### config.mk
export PLATFORM = asap7
export DESIGN_NAME = bus_mem_responder
export DESIGN_NICKNAME = d
export VERILOG_FILES = /design/src/rtl/bus_mem_pkg.sv /design/src/rtl/bus_mem_responder_mem_array.sv /design/src/rtl/bus_mem_responder.sv
export SDC_FILE = /design/constraint.sdc
export NUM_CORES = 1
export LEC_CHECK = 0
export BUFFER_PORTS_ARGS = -buffer_cell BUFx2_ASAP7_75t_R
export CAP_MARGIN = 20
export CORE_MARGIN = 2
export CORE_UTILIZATION = 68
export CORNER = TC
export CTS_BUF_LIST = BUFx16f_ASAP7_75t_R
export DETAILED_ROUTE_END_ITERATION = 6
export PLACE_DENSITY_LB_ADDON = 0.25
export REMOVE_ABC_BUFFERS = 1
export SYNTH_ARGS = -nofsm -noshare
export SYNTH_HDL_FRONTEND = slang
export SYNTH_SLANG_ARGS = --single-unit
export TNS_END_PERCENT = 20
### constraint.sdc
# times in ps, capacitances in fF
create_clock -name CLK -period 1010 [get_ports CLK]
set_input_delay 252.5 -clock CLK [delete_from_list [all_inputs] [get_ports CLK]]
set_output_delay 252.5 -clock CLK [all_outputs]
set_load 2 [all_outputs]
### src/rtl/bus_mem_pkg.sv
// Shared definitions for the bus memory responder.
//   state_e            : responder FSM states (IDLE, BUSY, RESP)
//   DATA_W_DEF/ADDR_W_DEF : default word and address widths
//   MEM_READ/MEM_WRITE : memRW direction encoding
package bus_mem_pkg;

  typedef enum logic [1:0] {
    IDLE = 2'd0,
    BUSY = 2'd1,
    RESP = 2'd2
  } state_e;

  localparam int unsigned DATA_W_DEF = 8;
  localparam int unsigned ADDR_W_DEF = 5;

  localparam logic MEM_READ  = 1'b0;
  localparam logic MEM_WRITE = 1'b1;

endpackage

### src/rtl/bus_mem_responder_mem_array.sv
// mem_array: single-port synchronous storage with a registered read port.
// The word width is set by the instantiating module; it is one bit wider
// than the data when MEM_PARITY_EN is defined there.
// Ports:
//   clk_i   : clock
//   rst_ni  : asynchronous active-low reset (read register only; array is not reset)
//   en_i    : access strobe (commit)
//   we_i    : 1 = write, 0 = read
//   addr_i  : word address
//   wdata_i : write word
//   rdata_o : registered read word, updated only by a read access
module mem_array #(
  parameter int unsigned WORD_W = 8,
  parameter int unsigned ADDR_W = 5
) (
  input  logic              clk_i,
  input  logic              rst_ni,
  input  logic              en_i,
  input  logic              we_i,
  input  logic [ADDR_W-1:0] addr_i,
  input  logic [WORD_W-1:0] wdata_i,
  output logic [WORD_W-1:0] rdata_o
);

  localparam int unsigned DEPTH = 2 ** ADDR_W;

  logic [WORD_W-1:0] mem_q [DEPTH];
  logic [WORD_W-1:0] rdata_q;

  always_ff @(posedge clk_i) begin
    if (en_i && we_i) begin
      mem_q[addr_i] <= wdata_i;
    end
  end

  always_ff @(posedge clk_i or negedge rst_ni) begin
    if (!rst_ni) begin
      rdata_q <= '0;
    end else if (en_i && !we_i) begin
      rdata_q <= mem_q[addr_i];
    end
  end

  assign rdata_o = rdata_q;

endmodule

### src/rtl/bus_mem_responder.sv
// bus_mem_responder: slow, handshaked memory for the accumulator CPU bus.
// A request is latched in IDLE, held for WAIT_STATES cycles in BUSY, committed
// on the edge entering RESP, and acknowledged with a one-cycle Ack in RESP.
// Optional feature: MEM_PARITY_EN adds an even-parity bit per word and a
// ParErr flag on reads; when undefined ParErr is tied low.
// Ports:
//   CLK    : clock
//   RST_N  : asynchronous active-low reset
//   Req    : request strobe (sampled only in IDLE)
//   memRW  : 0 = read, 1 = write
//   Addr   : word address
//   WData  : write data
//   RData  : registered read data
//   Ack    : one-cycle completion pulse
//   Busy   : high whenever not IDLE
//   ParErr : read parity error, valid with Ack
module bus_mem_responder
  import bus_mem_pkg::*;
#(
  parameter int unsigned DATA_W      = DATA_W_DEF,
  parameter int unsigned ADDR_W      = ADDR_W_DEF,
  parameter int unsigned WAIT_STATES = 1
) (
  input  logic              CLK,
  input  logic              RST_N,
  input  logic              Req,
  input  logic              memRW,
  input  logic [ADDR_W-1:0] Addr,
  input  logic [DATA_W-1:0] WData,
  output logic [DATA_W-1:0] RData,
  output logic              Ack,
  output logic              Busy,
  output logic              ParErr
);

  localparam int unsigned CNT_W = 4;

`ifdef MEM_PARITY_EN
  localparam int unsigned WORD_W = DATA_W + 1;
`else
  localparam int unsigned WORD_W = DATA_W;
`endif

  state_e            state_q, state_d;
  logic [CNT_W-1:0]  cnt_q,   cnt_d;
  logic              rw_q,    rw_d;
  logic [ADDR_W-1:0] addr_q,  addr_d;
  logic [DATA_W-1:0] wdata_q, wdata_d;
  logic              commit;

  logic [WORD_W-1:0] mem_wdata;
  logic [WORD_W-1:0] mem_rdata;

  always_ff @(posedge CLK or negedge RST_N) begin
    if (!RST_N) begin
      state_q <= IDLE;
      cnt_q   <= '0;
      rw_q    <= MEM_READ;
      addr_q  <= '0;
      wdata_q <= '0;
    end else begin
      state_q <= state_d;
      cnt_q   <= cnt_d;
      rw_q    <= rw_d;
      addr_q  <= addr_d;
      wdata_q <= wdata_d;
    end
  end

  always_comb begin
    state_d = state_q;
    cnt_d   = cnt_q;
    rw_d    = rw_q;
    addr_d  = addr_q;
    wdata_d = wdata_q;
    commit  = 1'b0;
    unique case (state_q)
      IDLE: begin
        if (Req) begin
          rw_d    = memRW;
          addr_d  = Addr;
          wdata_d = WData;
          cnt_d   = CNT_W'(WAIT_STATES);
          if (WAIT_STATES == 0) begin
            state_d = RESP;
            commit  = 1'b1;
          end else begin
            state_d = BUSY;
          end
        end
      end
      BUSY: begin
        cnt_d = cnt_q - 1'b1;
        if (cnt_q == CNT_W'(1)) begin
          state_d = RESP;
          commit  = 1'b1;
        end
      end
      RESP: begin
        state_d = IDLE;
      end
      default: begin
        state_d = IDLE;
      end
    endcase
  end

  assign Ack  = (state_q == RESP);
  assign Busy = (state_q != IDLE);

  // The array is driven from the next-state request values: with zero wait
  // states the commit happens on the same edge that latches the request, so
  // the live inputs must reach the array; otherwise these equal the latched copy.
`ifdef MEM_PARITY_EN
  logic rd_chk_q;

  assign mem_wdata = {^wdata_d, wdata_d};

  // Flag set by a read commit and cleared by a write commit; the stored word's
  // total XOR is stored parity XOR recomputed parity.
  always_ff @(posedge CLK or negedge RST_N) begin
    if (!RST_N) begin
      rd_chk_q <= 1'b0;
    end else if (commit) begin
      rd_chk_q <= (rw_d == MEM_READ);
    end
  end

  assign ParErr = rd_chk_q & (^mem_rdata);
`else
  assign mem_wdata = wdata_d;
  assign ParErr    = 1'b0;
`endif

  mem_array #(
    .WORD_W (WORD_W),
    .ADDR_W (ADDR_W)
  ) u_mem (
    .clk_i   (CLK),
    .rst_ni  (RST_N),
    .en_i    (commit),
    .we_i    (rw_d == MEM_WRITE),
    .addr_i  (addr_d),
    .wdata_i (mem_wdata),
    .rdata_o (mem_rdata)
  );

  assign RData = mem_rdata[DATA_W-1:0];

endmodule
==> impl_metrics.json, run 1 <==
{
  "grt_pass1_vias": 12400,
  "clkSinkCount": 284,
  "crit_end": "u_mem.mem_q[31][6]$_DFFE_PP_",
  "critical_path_peak_fanout": 38,
  "regToRegEndpoint": "u_mem.mem_q[31][6]$_DFFE_PP_",
  "drt_iter0_drc": 317,
  "worstHoldPathType": "flip-flop to flip-flop",
  "cap_violations": 0,
  "grt_max_degree": 94,
  "p_per_area_nw_per_um2": 8040,
  "critical_path.startpoint": "Req",
  "gp_congestion": 0.572,
  "crit_type": "input port to flip-flop",
  "path_cells": "BUFx2 > NAND3x2 > NAND2x1 > NAND2x2 > INVx2 > AND3x1 > NAND2x1 > OA21x2",
  "dpl-instance-area_um2": 207,
  "routed.top_layer": "M5",
  "min_from": "u_mem.mem_q[31][1]$_DFFE_PP_",
  "fp.coreArea_um2": 304,
  "cts_resized": 0,
  "violations": "max-slew violations",
  "vias_per_cell": 8.69,
  "holdBufCountCts": 0,
  "die_area_um2": 469,
  "fin_skew_ps": 9.83,
  "io_pins": 28,
  "chipHeight_um": 21.7,
  "ys_ff_latch": 284,
  "drc": 0,
  "r2r_slack_ps": 330,
  "die_width_um": 21.7,
  "timing.slew.headroom_pct": -0.180,
  "crit_path_start_kind": "input port",
  "arrival_ps": 825,
  "fin_ws_ps": 240,
  "drv_slew": 4,
  "antenna_left": 0,
  "cts-root-buf": "BUFx16f",
  "hold_violations": 0,
  "fin_crit_ps": 770,
  "synthDistinctLibCells": 37,
  "cts_buffers": 17,
  "h-tree-depth": 1,
  "dp_slack_ps": 179,
  "leakage_uw": 0.193,
  "status": "complete, but fails checks",
  "grt_pass1_wl_mm": 6.83,
  "rsz0062_at_grt": "false",
  "antennaDiodeCount": 0,
  "required_ps": 1065,
  "dr_wl_m3_mm": 2.17,
  "clock_latency_ps": 74,
  "netlist_area_um2": 212,
  "dp_hpwl_mm": 2.69,
  "max_stage_delay_ps": 132,
  "hold_ws_ps": 64.5,
  "max-vdd-ir-drop_v": 0.00285,
  "postSynthCellCount": 1583,
  "setup_viol": 0,
  "syn2layout_area_growth_pct": 1.13,
  "wl_mm": 4.49,
  "syn-mean-instance-area_um2": 0.134,
  "dr_wl_m4_um": 597,
  "vias": 14400,
  "grt_overflow_total": 0,
  "reg2reg_from": "state_q[1]$_DFFE_PN0P_",
  "postCtsSetupBuffers": 0,
  "drt-m2-wl_mm": 1.65,
  "fin_crit_sh_pct": 76.2,
  "nFillCells": 1584,
  "yosys_warnings": 1,
  "postLayoutCellArea_um2": 215,
  "cp_common_cell": "NAND2x1",
  "num_rows": 64,
  "first_pass_iters": 4,
  "worstMarginPinSlew_ps": 321,
  "start_util_pct": 69.7,
  "r2r_cells": 7,
  "post_drt_wl_per_cell_um": 2.71,
  "critPathCaptureType": "flip-flop",
  "nets": 1532,
  "port_buffers": 26,
  "drive_gt1_share_pct": 30.5,
  "synth_top_area_share_pct": 35.2,
  "synth_area_leaders": "DFFHQNx1 (35%), OA21x2 (15%), NAND2x1 (12%)",
  "cts.reportedPaths.clkPinSlew_ps": 17,
  "grt_use_total_pct": 10.9,
  "synth_top_area_cell": "DFFHQNx1",
  "cts_tree": "built",
  "cts_buffer_depth": 3,
  "ys_seq_area_share_pct": 40.2,
  "fmax_mhz": 1300,
  "slowest_stage": "NAND2x1"
}
final cells by class:
type	count	area, um^2	share of cell area, %
clock buffer	19	6.09	2.84
clock inverter	11	1.02	0.476
inverter	74	3.43	1.60
multi-input combinational	1070	110	51.4
sequential	284	85.3	39.7
tap	128	3.73	1.74
tie	29	1.27	0.591
timing repair buffer	39	3.50	1.63
cells by family after synthesis:
family	synth area share, %
xor gates and xnor gates	0.0756
AOI/OAI and AO/OA	30.6
buffers and inverters	7.81
and+or+nand+nor	21.3
DFF	40.2
other	0.0412
cells in the final DEF, fill, tap and decap left out, types with 4 or more instances in the layout:
cell type,netlist,routed
AND2x2,4,4
AND3x1,124,124
AND4x1,4,4
AO21x1,99,99
AOI211x1,92,92
BUFx16f,0,19
BUFx2,87,26
BUFx3,46,10
DFFASRHQNx1,28,28
DFFHQNx1,256,256
INVx1,70,74
INVx2,1,4
NAND2x1,300,300
NAND2x2,11,11
NOR2x1,16,16
OA211x2,68,68
OA21x2,304,304
OAI21x1,4,4
OR3x1,19,19
OR4x1,5,5
OR5x1,7,7
TIEHIx1,1,28
synthesized netlist by cell type:
library cell  count
OR4x1             5
OAI21x1           4
INVx4             2
AND3x2            1
TIEHIx1           1
AND3x4            2
OA21x2          304
TIELOx1           1
OA211x2          68
DFFHQNx1        256
NAND3x2           1
OA31x2            1
DFFASRHQNx1      28
AND2x2            4
OR3x1            19
NAND2x2          11
INVx1            70
BUFx2            87
INVx2             1
BUFx6f           16
AOI21x1           1
AND5x2            1
NOR2x1           16
AOI211x1         92
XNOR2x2           1
AND4x1            4
OR2x2             2
OR5x1             7
AND3x1          124
BUFx3            46
BUFx4f            4
INVx5             1
OAI22x1           1
AO32x1            1
NAND2x1         300
AO221x1           1
AO21x1           99
worst min-delay path by stage:
stage                                   endpoint  depth (start not counted)
floorplan           u_mem.mem_q[10][1]$_DFFE_PP_                          2
global placement    u_mem.mem_q[18][6]$_DFFE_PP_                          2
detailed placement  u_mem.mem_q[19][5]$_DFFE_PP_                          2
CTS                 u_mem.mem_q[31][1]$_DFFE_PP_                          2
global route        u_mem.mem_q[31][1]$_DFFE_PP_                          2
finish              u_mem.mem_q[31][1]$_DFFE_PP_                          2
per-layer routing:
layer	global-route usage (%)	vias up
M2	27.4	7933
M1	-	5290
M4	2.31	61
M5	1.27	0
M6	0	0
M3	21.9	1093
M7	0	-
flip-flops by register name, indices dropped and copies added (netlist names):
signal	cells
u_mem.mem_q	256
addr_q	5
rw_q	1
wdata_q	8
cnt_q	4
state_q	2
u_mem.rdata_o	8
where the power goes:
group	internal [uW]	switching, uW	total (uW)
combinational	367	434	802
clock	134	123	258
sequential	571	94.5	666
total	1070	652	1730
through the flow:
step	utilization (%)	TNS, ps	power, uW	cells
after floorplan	-	-41468	1350	1457
after global placement	68.0	0	1460	1623
after detailed placement	68.0	0	1460	1623
after CTS	70.4	0	1710	1653
after global routing	70.5	0	1770	1654
final	70.5	0	1730	1654
worst max-delay path, delay by kind of cell:
family,cells,cell delay [ps]
compound gates,1,45
buf+inv,2,46
simple gates,5,459
Power figures use the tool's default switching activity.
==> run 2: changes to the inputs <==
--- a/config.mk
+++ b/config.mk
@@ -8,7 +8,7 @@
 export BUFFER_PORTS_ARGS = -buffer_cell BUFx2_ASAP7_75t_R
 export CAP_MARGIN = 20
 export CORE_MARGIN = 2
-export CORE_UTILIZATION = 68
+export CORE_UTILIZATION = 63
 export CORNER = TC
 export CTS_BUF_LIST = BUFx16f_ASAP7_75t_R
 export DETAILED_ROUTE_END_ITERATION = 6
==> constraint.sdc (replaced) <==
# times in ps, capacitances in fF
create_clock -name CLK -period 740 [get_ports CLK]
set_input_delay 185 -clock CLK [delete_from_list [all_inputs] [get_ports CLK]]
set_output_delay 185 -clock CLK [all_outputs]
set_load 2 [all_outputs]
==> run 2 against run 1 <==
The run now ends clean. Clock skew is 1.3 ps lower. Die area increased by 6.4%. Count of clock-buffer cells in the layout fell by 2. Cell count increased by 1.2%.
==> impl_metrics.json, run 2 (same netlist as run 1, synthesis figures left out) <==
{
  "p_per_area_nw_per_um2": 10800,
  "dp_hpwl_mm": 2.75,
  "rsz0062_at_grt": "false",
  "nets": 1547,
  "syn2layout_area_growth_pct": 1.36,
  "vias": 14200,
  "largest_reg_flops": 256,
  "drive_gt1_share_pct": 31.4,
  "vias_per_cell": 8.50,
  "layout_commonest_cell": "OA21x2",
  "status": "finished clean",
  "grt_pass1_vias": 12400,
  "postCtsSetupBuffers": 0,
  "hold_violations": 0,
  "holdBufCountCts": 0,
  "grt_use_total_pct": 10.4,
  "crit_path_start_kind": "input port",
  "drc": 0,
  "final_cell_mix": "OA21x2 (304), NAND2x1 (300), DFFHQNx1 (256)",
  "h-tree-depth": 1,
  "post_drt_wl_per_cell_um": 2.66,
  "first_pass_iters": 4,
  "die_area_um2": 499,
  "timing.slew.headroom_pct": 22.3,
  "min_from": "u_mem.mem_q[18][6]$_DFFE_PP_",
  "r2r_slack_ps": 184,
  "port_buffers": 26,
  "fp.coreArea_um2": 330,
  "reg2reg_from": "state_q[1]$_DFFE_PN0P_",
  "cts-root-buf": "BUFx16f",
  "crit_type": "input port to flip-flop",
  "drt_iter0_drc": 292,
  "gp_congestion": 0.577,
  "fin_skew_ps": 8.49,
  "cts_buffer_depth": 3,
  "largest_register": "u_mem.mem_q",
  "drv_slew": 0,
  "max-vdd-ir-drop_v": 0.00462,
  "arrival_ps": 635,
  "fmax_mhz": 1740,
  "die_width_um": 22.3,
  "num_rows": 67,
  "clock_latency_ps": 72,
  "hold_ws_ps": 64.6,
  "io_pins": 28,
  "fin_crit_ps": 575,
  "chipHeight_um": 22.3,
  "worstMarginPinSlew_ps": 249,
  "fin_crit_sh_pct": 77.7,
  "wl_mm": 4.46,
  "cts_buffers": 17,
  "required_ps": 800,
  "grt_overflow_total": 0,
  "grt_max_degree": 95,
  "antenna_left": 0,
  "leakage_uw": 0.194,
  "dr_wl_m4_um": 488,
  "cts_resized": 0,
  "start_util_pct": 64.2,
  "critical_path_peak_fanout": 94,
  "worstHoldPathType": "flip-flop to flip-flop",
  "critical_path.startpoint": "Req",
  "nFillCells": 1666,
  "fin_ws_ps": 165,
  "cts.reportedPaths.clkPinSlew_ps": 16,
  "clkSinkCount": 284,
  "critPathCaptureType": "flip-flop",
  "dr_wl_m3_mm": 2.13,
  "cap_violations": 0,
  "setup_viol": 0,
  "dp_slack_ps": 116,
  "cts_tree": "built",
  "drt-m2-wl_mm": 1.77,
  "grt_pass1_wl_mm": 6.85,
  "p_total_uw": 2320,
  "antennaDiodeCount": 0
}
## run 2: cell type report
type,instances,area (um^2),share of cell area (%)
inverter,74,3.43,1.59
tap,134,3.91,1.82
clock buffer,17,5.45,2.54
sequential,284,85.3,39.7
tie,29,1.27,0.590
clock inverter,12,0.846,0.393
multi-input combinational,1070,110,51.3
timing repair buffer,54,4.64,2.16
## run 2: power by group
part           switching, uW  internal, uW
combinational            583           494
clock                    165           165
sequential               129           780
total                    876          1440
## run 2: metal layers
layer	up-vias	track usage (%)	part of all wire, %
M7	-	0	0
M6	0	0	0
M5	0	1.23	1.4
M4	60	1.72	11
M3	851	20.7	48
M2	8004	26.5	40
M1	5320	-	-
## run 2: worst paths after layout
| check | depth (start not counted) | to |
|---|---|---|
| max | 9 | u_mem.rdata_o[5]$_DFFE_PN0P_ |
| min | 2 | u_mem.mem_q[18][6]$_DFFE_PP_ |
| max reg2reg | 8 | u_mem.rdata_o[5]$_DFFE_PN0P_ |
| min reg2reg | 2 | u_mem.mem_q[18][6]$_DFFE_PP_ |
| max in group asynchronous | 1 | u_mem.rdata_o[6]$_DFFE_PN0P_ |
| min in group asynchronous | 1 | cnt_q[2]$_DFFE_PN0P_ |
## run 2: worst max-delay path, cell delays in order
cell,delay [ps]
BUFx2,22
NAND3x2,71
NAND2x1,39
NAND2x2,28
BUFx6f,54
AOI211x1,62
OA21x2,41
OR5x1,41
OA21x2,26
## run 2: metrics by stage
stage	util, %	cell area (um^2)	std cells	TNS, ps
CTS	65.1	215	1674	0
floorplan	-	200	1457	-106776
finish	65.1	215	1674	0
global placement	63.2	209	1645	0
detailed placement	63.2	209	1645	0
global route	65.1	215	1674	0
==> run 3: changes to the inputs <==
==> constraint.sdc (replaced) <==
# times in ps, capacitances in fF
create_clock -name CLK -period 570 [get_ports CLK]
set_input_delay 142.5 -clock CLK [delete_from_list [all_inputs] [get_ports CLK]]
set_output_delay 142.5 -clock CLK [all_outputs]
set_load 2 [all_outputs]
==> run 3 against run 2 <==
The run now ends with max-slew violations unresolved. Clock skew rose by 1.4 ps. Setup slack got worse by 130 ps. Die area did not move. Power rose by 33%. Largest power group unchanged. Highest routed layer unchanged.
==> impl_metrics.json, run 3 (same netlist as run 1, synthesis figures left out) <==
{
  "max-vdd-ir-drop_v": 0.00703,
  "gp_congestion": 0.603,
  "vias_per_cell": 8.52,
  "postCtsSetupBuffers": 0,
  "layout_commonest_cell": "OA21x2",
  "clkSinkCount": 284,
  "busiest_layer": "M2",
  "cts_tree": "built",
  "io_pins": 28,
  "fp.coreArea_um2": 330,
  "cts.reportedPaths.clkPinSlew_ps": 17,
  "place_inst": 1655,
  "min_from": "u_mem.mem_q[6][4]$_DFFE_PP_",
  "p_per_area_nw_per_um2": 14100,
  "arrival_ps": 596,
  "violations": "max-slew violations",
  "grt_overflow_total": 0,
  "die_area_um2": 499,
  "final_cell_mix": "OA21x2 (304), NAND2x1 (300), DFFHQNx1 (256)",
  "largest_reg_flops": 256,
  "worstHoldPathType": "flip-flop to flip-flop",
  "regToRegEndpoint": "u_mem.rdata_o[2]$_DFFE_PN0P_",
  "p_total_uw": 3070,
  "fin_skew_ps": 9.87,
  "dp_hpwl_mm": 2.76,
  "dr_wl_m3_mm": 2.13,
  "status": "complete, but fails checks",
  "rsz0062_at_grt": "false",
  "num_rows": 67,
  "grt_max_degree": 94,
  "holdBufCountCts": 0,
  "timing.slew.headroom_pct": -1.33,
  "postLayoutCellArea_um2": 217,
  "cap_violations": 0,
  "setup_viol": 0,
  "leakage_uw": 0.199,
  "drc": 0,
  "wl_mm": 4.48,
  "dpl-instance-area_um2": 210,
  "cts_buffer_depth": 3,
  "post_drt_wl_per_cell_um": 2.66,
  "worstMarginPinSlew_ps": 324,
  "die_width_um": 22.3,
  "cts_resized": 0,
  "port_buffers": 26,
  "drv_slew": 20,
  "reg2reg_from": "state_q[1]$_DFFE_PN0P_",
  "drt-m2-wl_mm": 1.72,
  "fin_crit_sh_pct": 93.5,
  "r2r_cells": 8,
  "syn2layout_area_growth_pct": 2.52,
  "fin_crit_ps": 533,
  "start_util_pct": 64.2,
  "min_to": "u_mem.mem_q[6][4]$_DFFE_PP_",
  "critical_path_peak_fanout": 86,
  "m2_usage_pct": 26.2,
  "grt_use_total_pct": 10.4,
  "nets": 1557,
  "required_ps": 633,
  "first_pass_iters": 4,
  "fmax_mhz": 1880,
  "crit_path_start_kind": "flip-flop",
  "grt_pass1_wl_mm": 6.91,
  "h-tree-depth": 1,
  "antenna_left": 0,
  "critPathCaptureType": "flip-flop",
  "largest_register": "u_mem.mem_q",
  "min_path_cells": 2,
  "drive_gt1_share_pct": 31.9,
  "gr-usage-m3_pct": 20.5,
  "layoutNonFillerInstCount": 1685,
  "cts_buffers": 17,
  "antennaDiodeCount": 0,
  "r2r_slack_ps": 37,
  "grtUsagem4_pct": 1.99,
  "drt_iter0_drc": 385,
  "dr_wl_m4_um": 516,
  "grt_pass1_vias": 12600,
  "cts-root-buf": "BUFx16f",
  "hold_violations": 0,
  "clock_latency_ps": 74,
  "vias": 14400,
  "chipHeight_um": 22.3,
  "crit_type": "flip-flop to flip-flop"
}
-- run 3: cell count changes in the layout (fill, tap and decap cells not counted), moves of 2 or more --
cell / delta
BUFx3: +6
BUFx6f: +2
BUFx10: +2
BUFx16f: +3
INVx3: -2
-- run 3: area by class of cell --
type                       instances  area (um^2)
clock buffer                      20         6.42
tie                               29         1.27
multi-input combinational       1070          110
clock inverter                    10         1.12
tap                              134         3.91
inverter                          74         3.43
fill                            1647          113
timing repair buffer              64         5.86
sequential                       284         85.3
-- run 3: worst max path at each step --
stage,slack (ps),cells past startpoint,end,from
after floorplan,-610,7,u_mem.mem_q[31][2]$_DFFE_PP_,addr_q[1]$_DFF_PN0_
after global placement,52,10,u_mem.mem_q[1][6]$_DFFE_PP_,Req
after detailed placement,48,10,u_mem.mem_q[5][3]$_DFFE_PP_,Req
after CTS,104,9,u_mem.mem_q[5][3]$_DFFE_PP_,state_q[1]$_DFFE_PN0P_
after global routing,23,8,u_mem.rdata_o[2]$_DFFE_PN0P_,state_q[1]$_DFFE_PN0P_
final,37,8,u_mem.rdata_o[2]$_DFFE_PN0P_,state_q[1]$_DFFE_PN0P_
-- run 3: per-stage QoR --
stage                     setup TNS [ps]  util, %  setup WS, ps  hold slack [ps]
after floorplan                  -151887        -          -610             63.5
after global placement                 0     63.6          51.6             64.6
after detailed placement               0     63.6          48.0             64.4
after CTS                              0     65.9           104             64.8
after global routing                   0     65.9          22.5             66.2
final                                  0     65.9          37.1             64.4
-- run 3: worst max-delay path: stages, from the launching register on --
cell         delay [ps]
DFFASRHQNx1          97
NAND3x2              55
NAND2x1              30
NAND2x2              23
BUFx10               32
AOI211x1             69
OA21x2               40
OR5x1                49
OA21x2               27
-- run 3: where the power goes --
group	leakage (uW)	switching [uW]	total (uW)	internal (uW)
logic	0.127	763	1410	650
registers	0.0604	167	1180	1010
clock network	0.0114	226	477	251
total	0.199	1160	3070	1910
-- run 3: per-layer routing --
metal	part of all wire (%)	vias to the layer above
M7	0	-
M2	38	8003
M4	12	74
M5	2.5	0
M3	47	935
M6	0	0
M1	-	5340
